<file path="config.mk">
export PLATFORM = ihp-sg13g2
export DESIGN_NAME = msfsm_hs_pipe
export DESIGN_NICKNAME = d
export VERILOG_FILES = /design/src/rtl/msfsm_hs_pkg.sv /design/src/rtl/msfsm_hs_stage.sv /design/src/rtl/msfsm_hs_pipe.sv
export SDC_FILE = /design/constraint.sdc
export NUM_CORES = 1
export LEC_CHECK = 0
export CAP_MARGIN = 25
export CORE_UTILIZATION = 60
export CTS_BUF_LIST = sg13g2_buf_16
export DETAILED_ROUTE_END_ITERATION = 16
export DONT_BUFFER_PORTS = 1
export PLACE_DENSITY = 0.81
export SETUP_SLACK_MARGIN = 0.5
export SLEW_MARGIN = 20
export SYNTH_ARGS = -nofsm -noshare
export SYNTH_HDL_FRONTEND = slang
export SYNTH_SLANG_ARGS = --single-unit
</file>
<file path="constraint.sdc">
create_clock -name clk -period 3.2 [get_ports clk]
set_input_delay 0.96 -clock clk [delete_from_list [all_inputs] [get_ports clk]]
set_output_delay 0.96 -clock clk [all_outputs]
set_load 0.01 [all_outputs]
</file>
<file path="src/rtl/msfsm_hs_pkg.sv">
// Shared types and limits for the 4-phase handshake pipeline.
package msfsm_hs_pkg;

    localparam int N_STAGES_MIN = 1;
    localparam int N_STAGES_MAX = 16;

    typedef enum logic {
        IN_IDLE = 1'b0,
        IN_ACK  = 1'b1
    } in_state_e;

    typedef enum logic [1:0] {
        OUT_IDLE = 2'd0,
        OUT_REQ  = 2'd1,
        OUT_RTZ  = 2'd2
    } out_state_e;

endpackage

</file>
<file path="src/rtl/msfsm_hs_stage.sv">
// One 4-phase handshake stage: input FSM captures, output FSM forwards.
// Protocol checks exist only when MSFSM_PROTO_ERR_EN is defined.
//
// state    | meaning
// IN_IDLE  | waiting for a request while empty
// IN_ACK   | item captured, Ai high until upstream returns Ri to zero
// OUT_IDLE | nothing offered downstream
// OUT_REQ  | Ro high, waiting for downstream acknowledge
// OUT_RTZ  | Ro low, waiting for downstream acknowledge to return to zero
module msfsm_hs_stage
    import msfsm_hs_pkg::*;
#(
    parameter int DW = 8
`ifdef MSFSM_PROTO_ERR_EN
    , parameter bit CHK_IN  = 1'b0
    , parameter bit CHK_OUT = 1'b0
`endif
) (
    input  logic          clk,
    input  logic          reset,
    input  logic          ri,
    output logic          ai,
    input  logic [DW-1:0] d,
    output logic          ro,
    input  logic          ao,
    output logic [DW-1:0] q
`ifdef MSFSM_PROTO_ERR_EN
    , output logic        viol
`endif
);

    in_state_e  in_st;
    out_state_e out_st;
    logic       full;
    logic       armed;
    logic       capture;

    // armed blocks a request left high across reset from being taken as new
    assign capture = (in_st == IN_IDLE) && ri && !full && armed;

    always_ff @(posedge clk or posedge reset) begin
        if (reset) begin
            in_st  <= IN_IDLE;
            out_st <= OUT_IDLE;
            full   <= 1'b0;
            armed  <= 1'b0;
            ai     <= 1'b0;
            ro     <= 1'b0;
            q      <= '0;
        end else begin
            if (!ri)
                armed <= 1'b1;

            case (in_st)
                IN_IDLE: if (capture) begin
                    q     <= d;
                    ai    <= 1'b1;
                    in_st <= IN_ACK;
                end
                IN_ACK: if (!ri) begin
                    ai    <= 1'b0;
                    in_st <= IN_IDLE;
                end
                default: in_st <= IN_IDLE;
            endcase

            case (out_st)
                OUT_IDLE: if ((full || capture) && !ao) begin
                    ro     <= 1'b1;
                    out_st <= OUT_REQ;
                end
                OUT_REQ: if (ao) begin
                    ro     <= 1'b0;
                    out_st <= OUT_RTZ;
                end
                OUT_RTZ: if (!ao)
                    out_st <= OUT_IDLE;
                default: out_st <= OUT_IDLE;
            endcase

            // capture needs full=0 and release needs OUT_REQ (full=1): never both
            if (capture)
                full <= 1'b1;
            else if ((out_st == OUT_REQ) && ao)
                full <= 1'b0;
        end
    end

`ifdef MSFSM_PROTO_ERR_EN
    logic ri_prev;
    logic ao_prev;

    always_ff @(posedge clk or posedge reset) begin
        if (reset) begin
            ri_prev <= 1'b0;
            ao_prev <= 1'b0;
        end else begin
            ri_prev <= ri;
            ao_prev <= ao;
        end
    end

    assign viol = (CHK_IN && (in_st == IN_IDLE) && ri_prev && !ri) ||
                  (CHK_OUT && (((out_st == OUT_IDLE) && ao) ||
                               ((out_st == OUT_REQ) && ao_prev && !ao)));
`endif

endmodule

</file>
<file path="src/rtl/msfsm_hs_pipe.sv">
// Chain of N_STAGES 4-phase handshake stages with transfer counter and
// sticky protocol error flag (checking enabled by MSFSM_PROTO_ERR_EN).
module msfsm_hs_pipe
    import msfsm_hs_pkg::*;
#(
    parameter int N_STAGES = 3,
    parameter int DW       = 8,
    parameter int CNT_W    = 16
) (
    input  logic             clk,
    input  logic             reset,
    input  logic             Ri,
    output logic             Ai,
    input  logic [DW-1:0]    data,
    output logic             Ro,
    input  logic             Ao,
    output logic [DW-1:0]    q,
    output logic [CNT_W-1:0] xfer_cnt,
    output logic             err
);

    if (N_STAGES < N_STAGES_MIN || N_STAGES > N_STAGES_MAX) begin : g_bad_n
        $error("msfsm_hs_pipe: N_STAGES out of range");
    end

    // link k sits in front of stage k; link N_STAGES is the downstream port
    logic [N_STAGES:0] req;
    logic [N_STAGES:0] ack;
    logic [DW-1:0]     dat [0:N_STAGES];

    assign req[0]        = Ri;
    assign Ai            = ack[0];
    assign dat[0]        = data;
    assign Ro            = req[N_STAGES];
    assign ack[N_STAGES] = Ao;
    assign q             = dat[N_STAGES];

`ifdef MSFSM_PROTO_ERR_EN
    logic [N_STAGES-1:0] viol;
`endif

    for (genvar k = 0; k < N_STAGES; k++) begin : g_stage
        msfsm_hs_stage #(
            .DW(DW)
`ifdef MSFSM_PROTO_ERR_EN
            , .CHK_IN(k == 0)
            , .CHK_OUT(k == N_STAGES - 1)
`endif
        ) u_stage (
            .clk  (clk),
            .reset(reset),
            .ri   (req[k]),
            .ai   (ack[k]),
            .d    (dat[k]),
            .ro   (req[k+1]),
            .ao   (ack[k+1]),
            .q    (dat[k+1])
`ifdef MSFSM_PROTO_ERR_EN
            , .viol(viol[k])
`endif
        );
    end

    // last stage is in OUT_REQ exactly while Ro is high
    always_ff @(posedge clk or posedge reset) begin
        if (reset)
            xfer_cnt <= '0;
        else if (Ro && Ao)
            xfer_cnt <= xfer_cnt + CNT_W'(1);
    end

`ifdef MSFSM_PROTO_ERR_EN
    always_ff @(posedge clk or posedge reset) begin
        if (reset)
            err <= 1'b0;
        else if (|viol)
            err <= 1'b1;
    end
`else
    assign err = 1'b0;
`endif

endmodule
</file>
Word-level counts from Yosys, hierarchy flattened
Cells that the tools add are included.
Widths: inputs -> output; s select.
{"block": "word_totals", "inputBits": 12, "output_inout_bits": 27, "wordCells": 138, "regBits": 61}
{"block": "classes", "reduce_logical": 46, "bitwise": 3, "addsub": 1, "muxes": 45, "n_eq_ne": 21}
{"operator": "$mux 1", "n": 24}
{"operator": "$mux 2", "n": 9}
{"operator": "$pmux 1 s2", "n": 9}
{"operator": "$pmux 2 s3", "n": 3}
{"operator": "$reduce_and 3->1", "n": 6}
{"operator": "$add 16x1->16 const B", "n": 1}
{"operator": "$logic_and 1x1->1", "n": 16}
{"operator": "$ne 2x1->1 const B", "n": 8}
{"operator": "$ne 2x2->1 const B", "n": 7}
{"operator": "$reduce_and 2->1", "n": 6}
{"operator": "$reduce_bool 2->1", "n": 6}
{"operator": "$eq 2x1->1 const B", "n": 3}
{"operator": "$eq 2x2->1 const B", "n": 3}
{"operator": "$logic_not 1->1", "n": 6}
{"operator": "$logic_not 2->1", "n": 3}
{"operator": "$logic_or 1x1->1", "n": 3}
{"operator": "$not 1->1", "n": 3}

Depth between registers and ports, before layout
Gate-level depths: netlist (run 1).
{"block": "logic_depth", "word_depth": 8, "mapped_depth": 5, "depth_no_buf": 4}

By module
A second synthesis (run 1) with hierarchy kept.
{"block": "unflattened", "cells_unflattened": 195, "hier_area_um2": 4586.8}
{"module": "msfsm_hs_stage", "n_inst": 3, "cells_per_inst": 46, "seq_area_each_um2": 734.8, "area_each_um2": 1106.8}
{"module": "msfsm_hs_pipe", "n_inst": 1, "cells_per_inst": 57, "seq_area_each_um2": 783.8, "area_each_um2": 1266.5}

Worst setup path after synthesis (run 1)
No wires, ideal clock.
{"block": "synth_path", "kind": "input to register", "startpoint": "in Ao", "endpoint": "reg xfer_cnt[13]", "setup_time_ns": 0.123, "slack_ns": 1.341, "arrival_ns": 1.735, "n_path_buf": 0, "required_ns": 3.077, "path_stages": 4, "path_cell_list": "nand4_1 nor4_2 nand4_1 xnor2_1"}
{"block": "synth_between", "elab_chain_len": 1}
{"item": "from (decl)", "line_no": "msfsm_hs_pipe.sv:16", "text": "input logic Ao,"}
{"item": "$logic_and 1x1->1", "line_no": "msfsm_hs_pipe.sv:68", "text": "else if (Ro && Ao)"}
{"item": "to (signal assigned)", "line_no": "msfsm_hs_pipe.sv:69", "text": "xfer_cnt <= xfer_cnt + CNT_W'(1);"}
{"item": "to (decl)", "line_no": "msfsm_hs_pipe.sv:18", "text": "output logic [CNT_W-1:0] xfer_cnt,"}
No other way between the ends.
A chain may end at the register's enable or synchronous reset.

Final worst setup path (run 1)
Ends and elaborated chain as after synthesis.

==> impl_metrics.yaml, run 1 <==
drt:
  wl_per_cell_um: 30.42
  vias: 1499
  drt-vias-per-instance: 6.722
  wl_um: 6784
  ant_nets: 0
  dr.pass1.iters: 4
  drt_iter0_markers: 98
  drc_errors: 0
finish:
  syn_to_final_growth_pct: 17.44
  nFillCells: 265
  antennaDiodeCount: 0
  area.sequential_um2: 2988
  multi_input_area_um2: 1352
  stdcell_area_um2: 5303
  fin_nets: 234
  drive_gt1_share_pct: 8.072
  finalCoreUtilization_pct: 73.81
floorplan:
  core_um2: 7185
  fp.dieH_um: 121.8
  die-area_um2: 14820
  dieWidth_um: 121.8
  rows: 22
  initial_utilization_pct: 62.85
  ios: 39
  tapCellCount: 0
setup_path:
  cp-startpoint: "Ao"
  crit_type: "input port to flop"
  cp_max_fo: 6
  cp-start-kind: "input port"
  crit_end: "xfer_cnt[13]"
  crit_cells: 4
  crit_chain: "nand4_1, nor4_2, nand4_1, xnor2_1"
  end_kind: "flop"
  cp_top_family: "simple AND/OR/NAND/NOR gates"
  cp_data_required_time_ns: 3.29
  cp_data_arrival_time_ns: 1.91
  path_buf_inv: 0
  cpMostUsedCell: "nand4_1"
  r2r-start: "g_stage[0].u_stage.ro"
  r2r_end: "g_stage[1].u_stage.ro"
  crit_path_top_delay_cell: "nand4_1"
  rr_worst_depth: 5
  slowest_delay_ns: 0.33
  r2r_slack_ns: 1.73
pwr:
  p_per_area_nw_per_um2: 391.1
  p_leak_nw: 163.9
  irDropWorstVdd_uv: 2471
job:
  maxCapViolCount: 0
sta:
  worst_slew_pin_slew_ns: 0.6310
  clock.fmax_mhz: 547.0
  grt_setup_unrepaired: "false"
  setup_slack_ns: 1.372
  drv_fanout: 1
  period_needed_ns: 1.828
  setup_tns_ns: 0
  period_share_pct: 57.14
  slew_headroom_pct: 74.83
  hold_ws_ns: 0.2715
  final-hold-violation-count: 0
  setup_viol: 0
  maxSlewViolCount: 0
  skew_ns: 0.003079
clocking:
  clk_pin_slew_ns: 0.02
  cts_tree: "built"
  ctsResizeCount: 0
  cts_buffer_depth: 2
  hold_buffers: 0
  cts_buffers: 17
  clock_latency_ns: 0.21
  clock-sinks: 61
  clockRootBuffer: "buf_16"
  cts_setup_buffers: 0
  h-tree-depth: 4
synth:
  synth_area_leader_cell: "dfrbpq_1"
  synth_area_leaders: "dfrbpq_1, mux2_1, xnor2_1, o21ai_1, xor2_1"
  synth-seq-cells: 61
  syn_inst: 203
  avgSynthCellArea_um2: 22.25
  post-synth-top-area-fraction_pct: 66.17
  yosys_warnings: 1
  yosysSeqAreaShare_pct: 66.17
  synthFlopType: "dfrbpq_1"
  synth_fp_nets: 215
  yosysUniqueCellTypes: 23
  syn_area_um2: 4516
global_route:
  grtUsageTotal_pct: 6.910
  grt_overflow: 0
  grt_max_degree: 17
  antenna_found_initial: 0
  grt_pass1_wl_um: 10710
  grt_pass1_vias: 1553
placement:
  dp_hpwl_um: 4882
  preCtsSetupSlack_ns: 1.159
  portBuffers: 0
  gp_congestion: 0.4879
  post_dp_cell_area_um2: 4516
min_path:
  hold_class: "flop to flop"
run_status:
  status: "finished with violations"
  violations: "max-fanout violations"
synth_stat cells, types with 3 or more instances:
library cell / n
mux2_1: 24
nand2b_1: 3
xnor2_1: 11
o21ai_1: 12
a21o_1: 3
and2_1: 3
nor2b_1: 3
nand2_1: 12
nor2_1: 12
inv_1: 15
nand4_1: 5
a21oi_1: 3
nor3_1: 4
nand3_1: 4
xor2_1: 7
buf_1: 12
dfrbpq_1: 61
nor4_1: 4
through the flow:
| step | instances | power (mW) |
|---|---|---|
| finish | 223 | 2.074 |
| global route | 223 | 2.119 |
| CTS | 223 | 2.085 |
| detailed placement | 203 | 1.052 |
| global placement | 203 | 1.050 |
| floorplan | 203 | 1.047 |
kinds of logic (layout without fill, tap and decap cells):
group,count (synthesis),count (layout),share of synthesized area (%)
AO/OA/AOI/OAI,19,19,4.097
XOR/XNOR,18,18,5.786
buffers and inverters,27,47,3.736
flip-flops,61,61,66.17
multiplexers,24,24,9.643
other,1,1,0.1607
AND/OR/NAND/NOR,53,53,10.41
flip-flops by register name (all words and copies together), names as in the netlist:
name and cells:
xfer_cnt 16, g_stage.u_stage.ro 3, g_stage.u_stage.full 3, g_stage.u_stage.q 24, g_stage.u_stage.ai 3, g_stage.u_stage.in_st 3, g_stage.u_stage.out_st 6, g_stage.u_stage.armed 3
routing by layer:
metal	routed length, µm	global-route usage (%)
Metal5	0	0
Metal2	3925	19.68
Metal3	2608	9.222
Metal4	250	0
how the worst min path moves through the flow:
stage | start | end | slack (ns) | cells after the start
6_report | g_stage[1].u_stage.ro | g_stage[2].u_stage.armed | 0.27 | 1
3_5_place_dp | g_stage[1].u_stage.ro | g_stage[2].u_stage.armed | 0.27 | 1
2_1_floorplan | g_stage[1].u_stage.ro | g_stage[2].u_stage.armed | 0.25 | 1
4_1_cts | g_stage[1].u_stage.ro | g_stage[2].u_stage.armed | 0.27 | 1
3_3_place_gp | g_stage[1].u_stage.ro | g_stage[2].u_stage.armed | 0.26 | 1
5_1_grt | g_stage[1].u_stage.ro | g_stage[2].u_stage.armed | 0.29 | 1
area by class of cell:
cell class | instances | share of cell area [%]
Timing Repair Buffer | 12 | 1.642
Sequential cell | 61 | 56.35
Multi-Input combinational cell | 114 | 25.49
Clock buffer | 17 | 14.54
Inverter | 15 | 1.540
Tie cell | 1 | 0.1368
Clock inverter | 3 | 0.3079
power by group:
group          total [mW]  switching (mW)  internal (mW)
logic              0.0158          0.0114        0.00433
registers            1.03         0.00185           1.03
clock network        1.03           0.262          0.767
worst register-to-register path, delay by kind of cell (launching register included):
| family | cells | stage delay (ns) |
|---|---|---|
| buffers and inverters | 2 | 0.38 |
| AND/OR/NAND/NOR | 1 | 0.54 |
| flip-flops | 1 | 0.21 |
| AO/OA/AOI/OAI | 2 | 0.21 |
layout by cell type, fill, tap and decap left out, types with 4 or more instances in the layout:
master,count
buf_1,12
buf_16,17
xor2_1,7
inv_1,18
dfrbpq_1,61
o21ai_1,12
nand3_1,4
mux2_1,24
xnor2_1,11
nor3_1,4
nand2_1,12
nor4_1,4
nand4_1,5
nor2_1,12
(Power assumes the default switching activity.)
==> run 2: changes to the inputs <==
==> constraint.sdc (replaced) <==
create_clock -name clk -period 1.7 [get_ports clk]
set_input_delay 0.51 -clock clk [delete_from_list [all_inputs] [get_ports clk]]
set_output_delay 0.51 -clock clk [all_outputs]
set_load 0.01 [all_outputs]
==> impl_metrics.yaml, run 2 (same netlist as run 1, synthesis figures left out) <==
setup_path:
  cp-start-kind: "flop"
  cp_data_arrival_time_ns: 1.25
  r2r-start: "xfer_cnt[5]"
  cp_data_required_time_ns: 1.79
  crit_type: "flop to flop"
  cp_max_fo: 4
  end_kind: "flop"
  cp-startpoint: "xfer_cnt[5]"
finish:
  multi_input_area_um2: 1374
  layout_common_cells: "dfrbpq_1, mux2_1, buf_1"
  area.sequential_um2: 2988
  syn_to_final_growth_pct: 20.05
  antennaDiodeCount: 0
  largest_reg_flops: 24
  final_common_cell: "dfrbpq_1"
  top_regs: "g_stage.u_stage.q: 24 flops, xfer_cnt: 16 flops, g_stage.u_stage.out_st: 6 flops"
  nFillCells: 259
  drive_gt1_share_pct: 10.73
  fin_nets: 244
  max_flop_register: "g_stage.u_stage.q"
sta:
  clock.fmax_mhz: 856.2
  skew_ns: 0.01536
  drv_fanout: 1
  period_share_pct: 68.70
  hold_ws_ns: 0.2674
  final-hold-violation-count: 0
  setup_slack_ns: 0.5320
  setup_viol: 0
  period_needed_ns: 1.168
  slew_headroom_pct: 87.45
  grt_setup_unrepaired: "true"
  setup_tns_ns: 0
  worst_slew_pin_slew_ns: 0.3147
  maxSlewViolCount: 0
min_path:
  hp-start: "g_stage[1].u_stage.ro"
  hold_class: "flop to flop"
clocking:
  clock_latency_ns: 0.21
  clk_pin_slew_ns: 0.02
  clock-sinks: 61
  hold_buffers: 0
  cts_buffer_depth: 2
  clockRootBuffer: "buf_16"
  cts_tree: "built"
  cts_buffers: 17
  h-tree-depth: 4
global_route:
  antenna_found_initial: 0
  grt_max_degree: 17
  grt_pass1_wl_um: 11040
  grt_pass1_vias: 1571
  grt_overflow: 0
  grtUsageTotal_pct: 7.086
placement:
  preCtsSetupSlack_ns: 0.2474
  gp_congestion: 0.4755
  portBuffers: 0
  dp_hpwl_um: 4966
drt:
  vias: 1523
  ant_nets: 0
  drt-vias-per-instance: 6.536
  dr.pass1.iters: 4
  drc_errors: 0
  wl_per_cell_um: 30.59
  wl_um: 7127
  drt_iter0_markers: 107
floorplan:
  initial_utilization_pct: 62.85
  ios: 39
  die-area_um2: 14820
  tapCellCount: 0
  core_um2: 7185
  fp.dieH_um: 121.8
  dieWidth_um: 121.8
  rows: 22
pwr:
  power.total_mw: 3.914
  p_leak_nw: 159.4
  p_per_area_nw_per_um2: 721.9
  irDropWorstVdd_uv: 3064
run_status:
  status: "finished with violations"
  violations: "max-fanout violations"
job:
  maxCapViolCount: 0
## run 2: power by group
part           switching [mW]  total, mW  internal [mW]
Clock                   0.501       1.94           1.44
Sequential            0.00391       1.94           1.93
Combinational          0.0227     0.0331         0.0104
Total                   0.527       3.91           3.39
## run 2: layer usage
layer / wire [µm] / track usage, %
Metal5: 0 / 0
Metal4: 125 / 0
Metal3: 2588 / 8.875
Metal2: 4413 / 20.93
## run 2: path summary, 6_finish.rpt
check	end	slack (ns)	cells past startpoint
max	xfer_cnt[15]	0.53	5
min	g_stage[2].u_stage.armed	0.27	1
max reg2reg	xfer_cnt[15]	0.53	5
min reg2reg	g_stage[2].u_stage.armed	0.27	1
max in group asynchronous	xfer_cnt[8]	0.76	3
min in group asynchronous	g_stage[1].u_stage.ai	0.44	1
## run 2: layout make-up
cell class	instances	share of cell area [%]
inverters	15	1.606
multi-input cells	114	25.33
clock inverters	3	0.3012
clock buffers	17	14.22
repair buffers	22	3.280
tie cells	1	0.1339
flip-flops and latches	61	55.12
## run 2: through the flow
step	utilization, %	cells	cell area, µm²
after CTS	75.18	232	5401
after global placement	63.86	211	4589
final	75.45	233	5421
after global routing	75.45	233	5421
after floorplan	-	203	4523
after detailed placement	63.86	211	4589
## run 2: worst max-delay path, stage by stage (launching register included)
cell      delay (ns)
dfrbpq_1        0.26
nand4_1         0.24
buf_1           0.13
nor4_2          0.19
nand2_1         0.12
xnor2_1         0.12
## run 2: repair_timing
action                                 4_1_cts  5_1_grt
pin swaps                                    2        2
resized for setup                            1        2
gates cloned                                 0        0
endpoints found under the hold margin        0        0
setup buffers                                1        1
setup endpoints to repair                   10        4
==> run 3: changes to the inputs <==
==> constraint.sdc (replaced) <==
create_clock -name clk -period 1.1 [get_ports clk]
set_input_delay 0.33 -clock clk [delete_from_list [all_inputs] [get_ports clk]]
set_output_delay 0.33 -clock clk [all_outputs]
set_load 0.01 [all_outputs]
==> impl_metrics.yaml, run 3 (same netlist as run 1, synthesis figures left out) <==
floorplan:
  die-area_um2: 14820
  dieWidth_um: 121.8
  initial_utilization_pct: 62.85
  core_um2: 7185
  fp.dieH_um: 121.8
  ios: 39
  tapCellCount: 0
  rows: 22
sta:
  clock.fmax_mhz: 828.8
  period_share_pct: 109.7
  period_needed_ns: 1.207
  skew_ns: 0.004019
  setup_tns_ns: -0.2127
  setup_viol: 5
  worst_slew_pin_slew_ns: 0.2634
  drv_fanout: 1
  setup_slack_ns: -0.1066
  slew_headroom_pct: 89.50
  final-hold-violation-count: 0
  maxSlewViolCount: 0
  grt_setup_unrepaired: "true"
global_route:
  grt_pass1_vias: 1813
  grt_pass1_wl_um: 13450
  antenna_found_initial: 0
  grt_overflow: 0
  grt_max_degree: 17
  grtUsageTotal_pct: 8.631
clocking:
  clk_pin_slew_ns: 0.02
  cts_buffers: 17
  cts_tree: "built"
  clock_latency_ns: 0.21
  cts_buffer_depth: 2
  clock-sinks: 61
  h-tree-depth: 4
  clockRootBuffer: "buf_16"
finish:
  drive_gt1_share_pct: 40.21
  layout_common_cells: "dfrbpq_2, buf_1, dfrbpq_1"
  max_flop_register: "g_stage.u_stage.q"
  multi_input_area_um2: 1479
  largest_reg_flops: 24
  nFillCells: 159
  area.sequential_um2: 3048
  finalCoreUtilization_pct: 89.49
  syn_to_final_growth_pct: 42.39
  instances_no_fill: 291
  fin_nets: 291
  antennaDiodeCount: 0
  final_common_cell: "dfrbpq_2"
  stdcell_area_um2: 6430
  top_regs: "g_stage.u_stage.q: 24 flops, xfer_cnt: 16 flops, g_stage.u_stage.out_st: 6 flops"
pwr:
  p_sw_mw: 0.9754
  p_leak_nw: 128.5
  p_per_area_nw_per_um2: 972.6
  seq_power_share_pct: 48.0
  irDropWorstVdd_uv: 11360
  p_comb_share_pct: 1.0
  power_frac_clock_pct: 51.1
  internal_power_mw: 5.278
  p_sw_share_pct: 15.60
  power.total_mw: 6.254
drt:
  ant_nets: 0
  drt-vias-per-instance: 6.945
  wl_per_cell_um: 40.26
  vias: 2021
  drc_errors: 0
  dr.pass1.iters: 4
  wl_um: 11720
  drt_iter0_markers: 213
setup_path:
  cp_max_fo: 5
  cp_data_arrival_time_ns: 1.29
  crit_type: "flop to flop"
  cp-start-kind: "flop"
  end_kind: "flop"
  cp_data_required_time_ns: 1.19
  rr_worst_depth: 5
run_status:
  violations: "max-fanout violations, negative setup slack"
  status: "finished with violations"
placement:
  portBuffers: 0
  post_dp_cell_area_um2: 4795
  place_inst: 225
  dp_hpwl_um: 4983
  gp_congestion: 0.4599
job:
  maxCapViolCount: 0
min_path:
  hold_class: "input port to flop"
  holdPathStages: 1
-- run 3: timing repair --
action	in CTS	in global routing
pin swaps	18	21
setup endpoints to repair	92	98
setup buffers	21	14
hold buffers	0	0
gates resized for setup	81	29
-- run 3: area by class of cell --
| cell class | instances | area share (%) |
|---|---|---|
| clock inverter | 14 | 1.185 |
| sequential | 61 | 47.40 |
| timing repair buffer | 69 | 14.14 |
| clock buffer | 17 | 11.99 |
| multi-input combinational | 114 | 23.00 |
| inverter | 15 | 2.173 |
| tie | 1 | 0.1129 |
-- run 3: through the flow --
stage               setup slack, ns  hold slack (ns)
floorplan                  -0.08525           0.2512
global placement           0.002989           0.2571
detailed placement         -0.05727           0.2766
CTS                         0.09458           0.1847
global route                -0.1663           0.1822
finish                      -0.1066           0.1884
-- run 3: worst max-delay path, stage by stage, from the launching register on --
cell and delay [ns]:
dfrbpq_2 0.22, nand2_1 0.15, nor4_2 0.29, buf_1 0.17
nand3_1 0.13, xnor2_1 0.12
-- run 3: power by group through the flow --
| stage | logic, mW | clock network [mW] | registers [mW] |
|---|---|---|---|
| global route | 0.0647 | 3.29 | 3.00 |
| floorplan | 0.0347 | 0 | 3.01 |
| CTS | 0.0528 | 3.12 | 3.00 |
| finish | 0.0605 | 3.19 | 3.00 |
| global placement | 0.0479 | 0 | 3.01 |
| detailed placement | 0.0503 | 0 | 3.01 |
-- run 3: metal layers --
metal   wire length [µm]  global-route usage [%]  part of all wire (%)  up-vias
Metal1                 -                       -                     -      887
Metal2              6407                   25.56                    55      997
Metal3              4173                   10.71                    36      137
Metal4              1133                 0.06431                   9.7        0
Metal5                 0                       0                     0        -
-- run 3: final timing paths --
check                              from                            to  slack, ns
max in group asynchronous         reset  g_stage[2].u_stage.out_st[0]       0.52
min in group asynchronous         reset                  xfer_cnt[12]       0.25
hold / removal                       Ri      g_stage[0].u_stage.armed       0.19
hold reg to reg            xfer_cnt[15]                  xfer_cnt[15]       0.30
setup / recovery            xfer_cnt[2]                  xfer_cnt[12]      -0.11
setup reg to reg            xfer_cnt[2]                  xfer_cnt[12]      -0.11
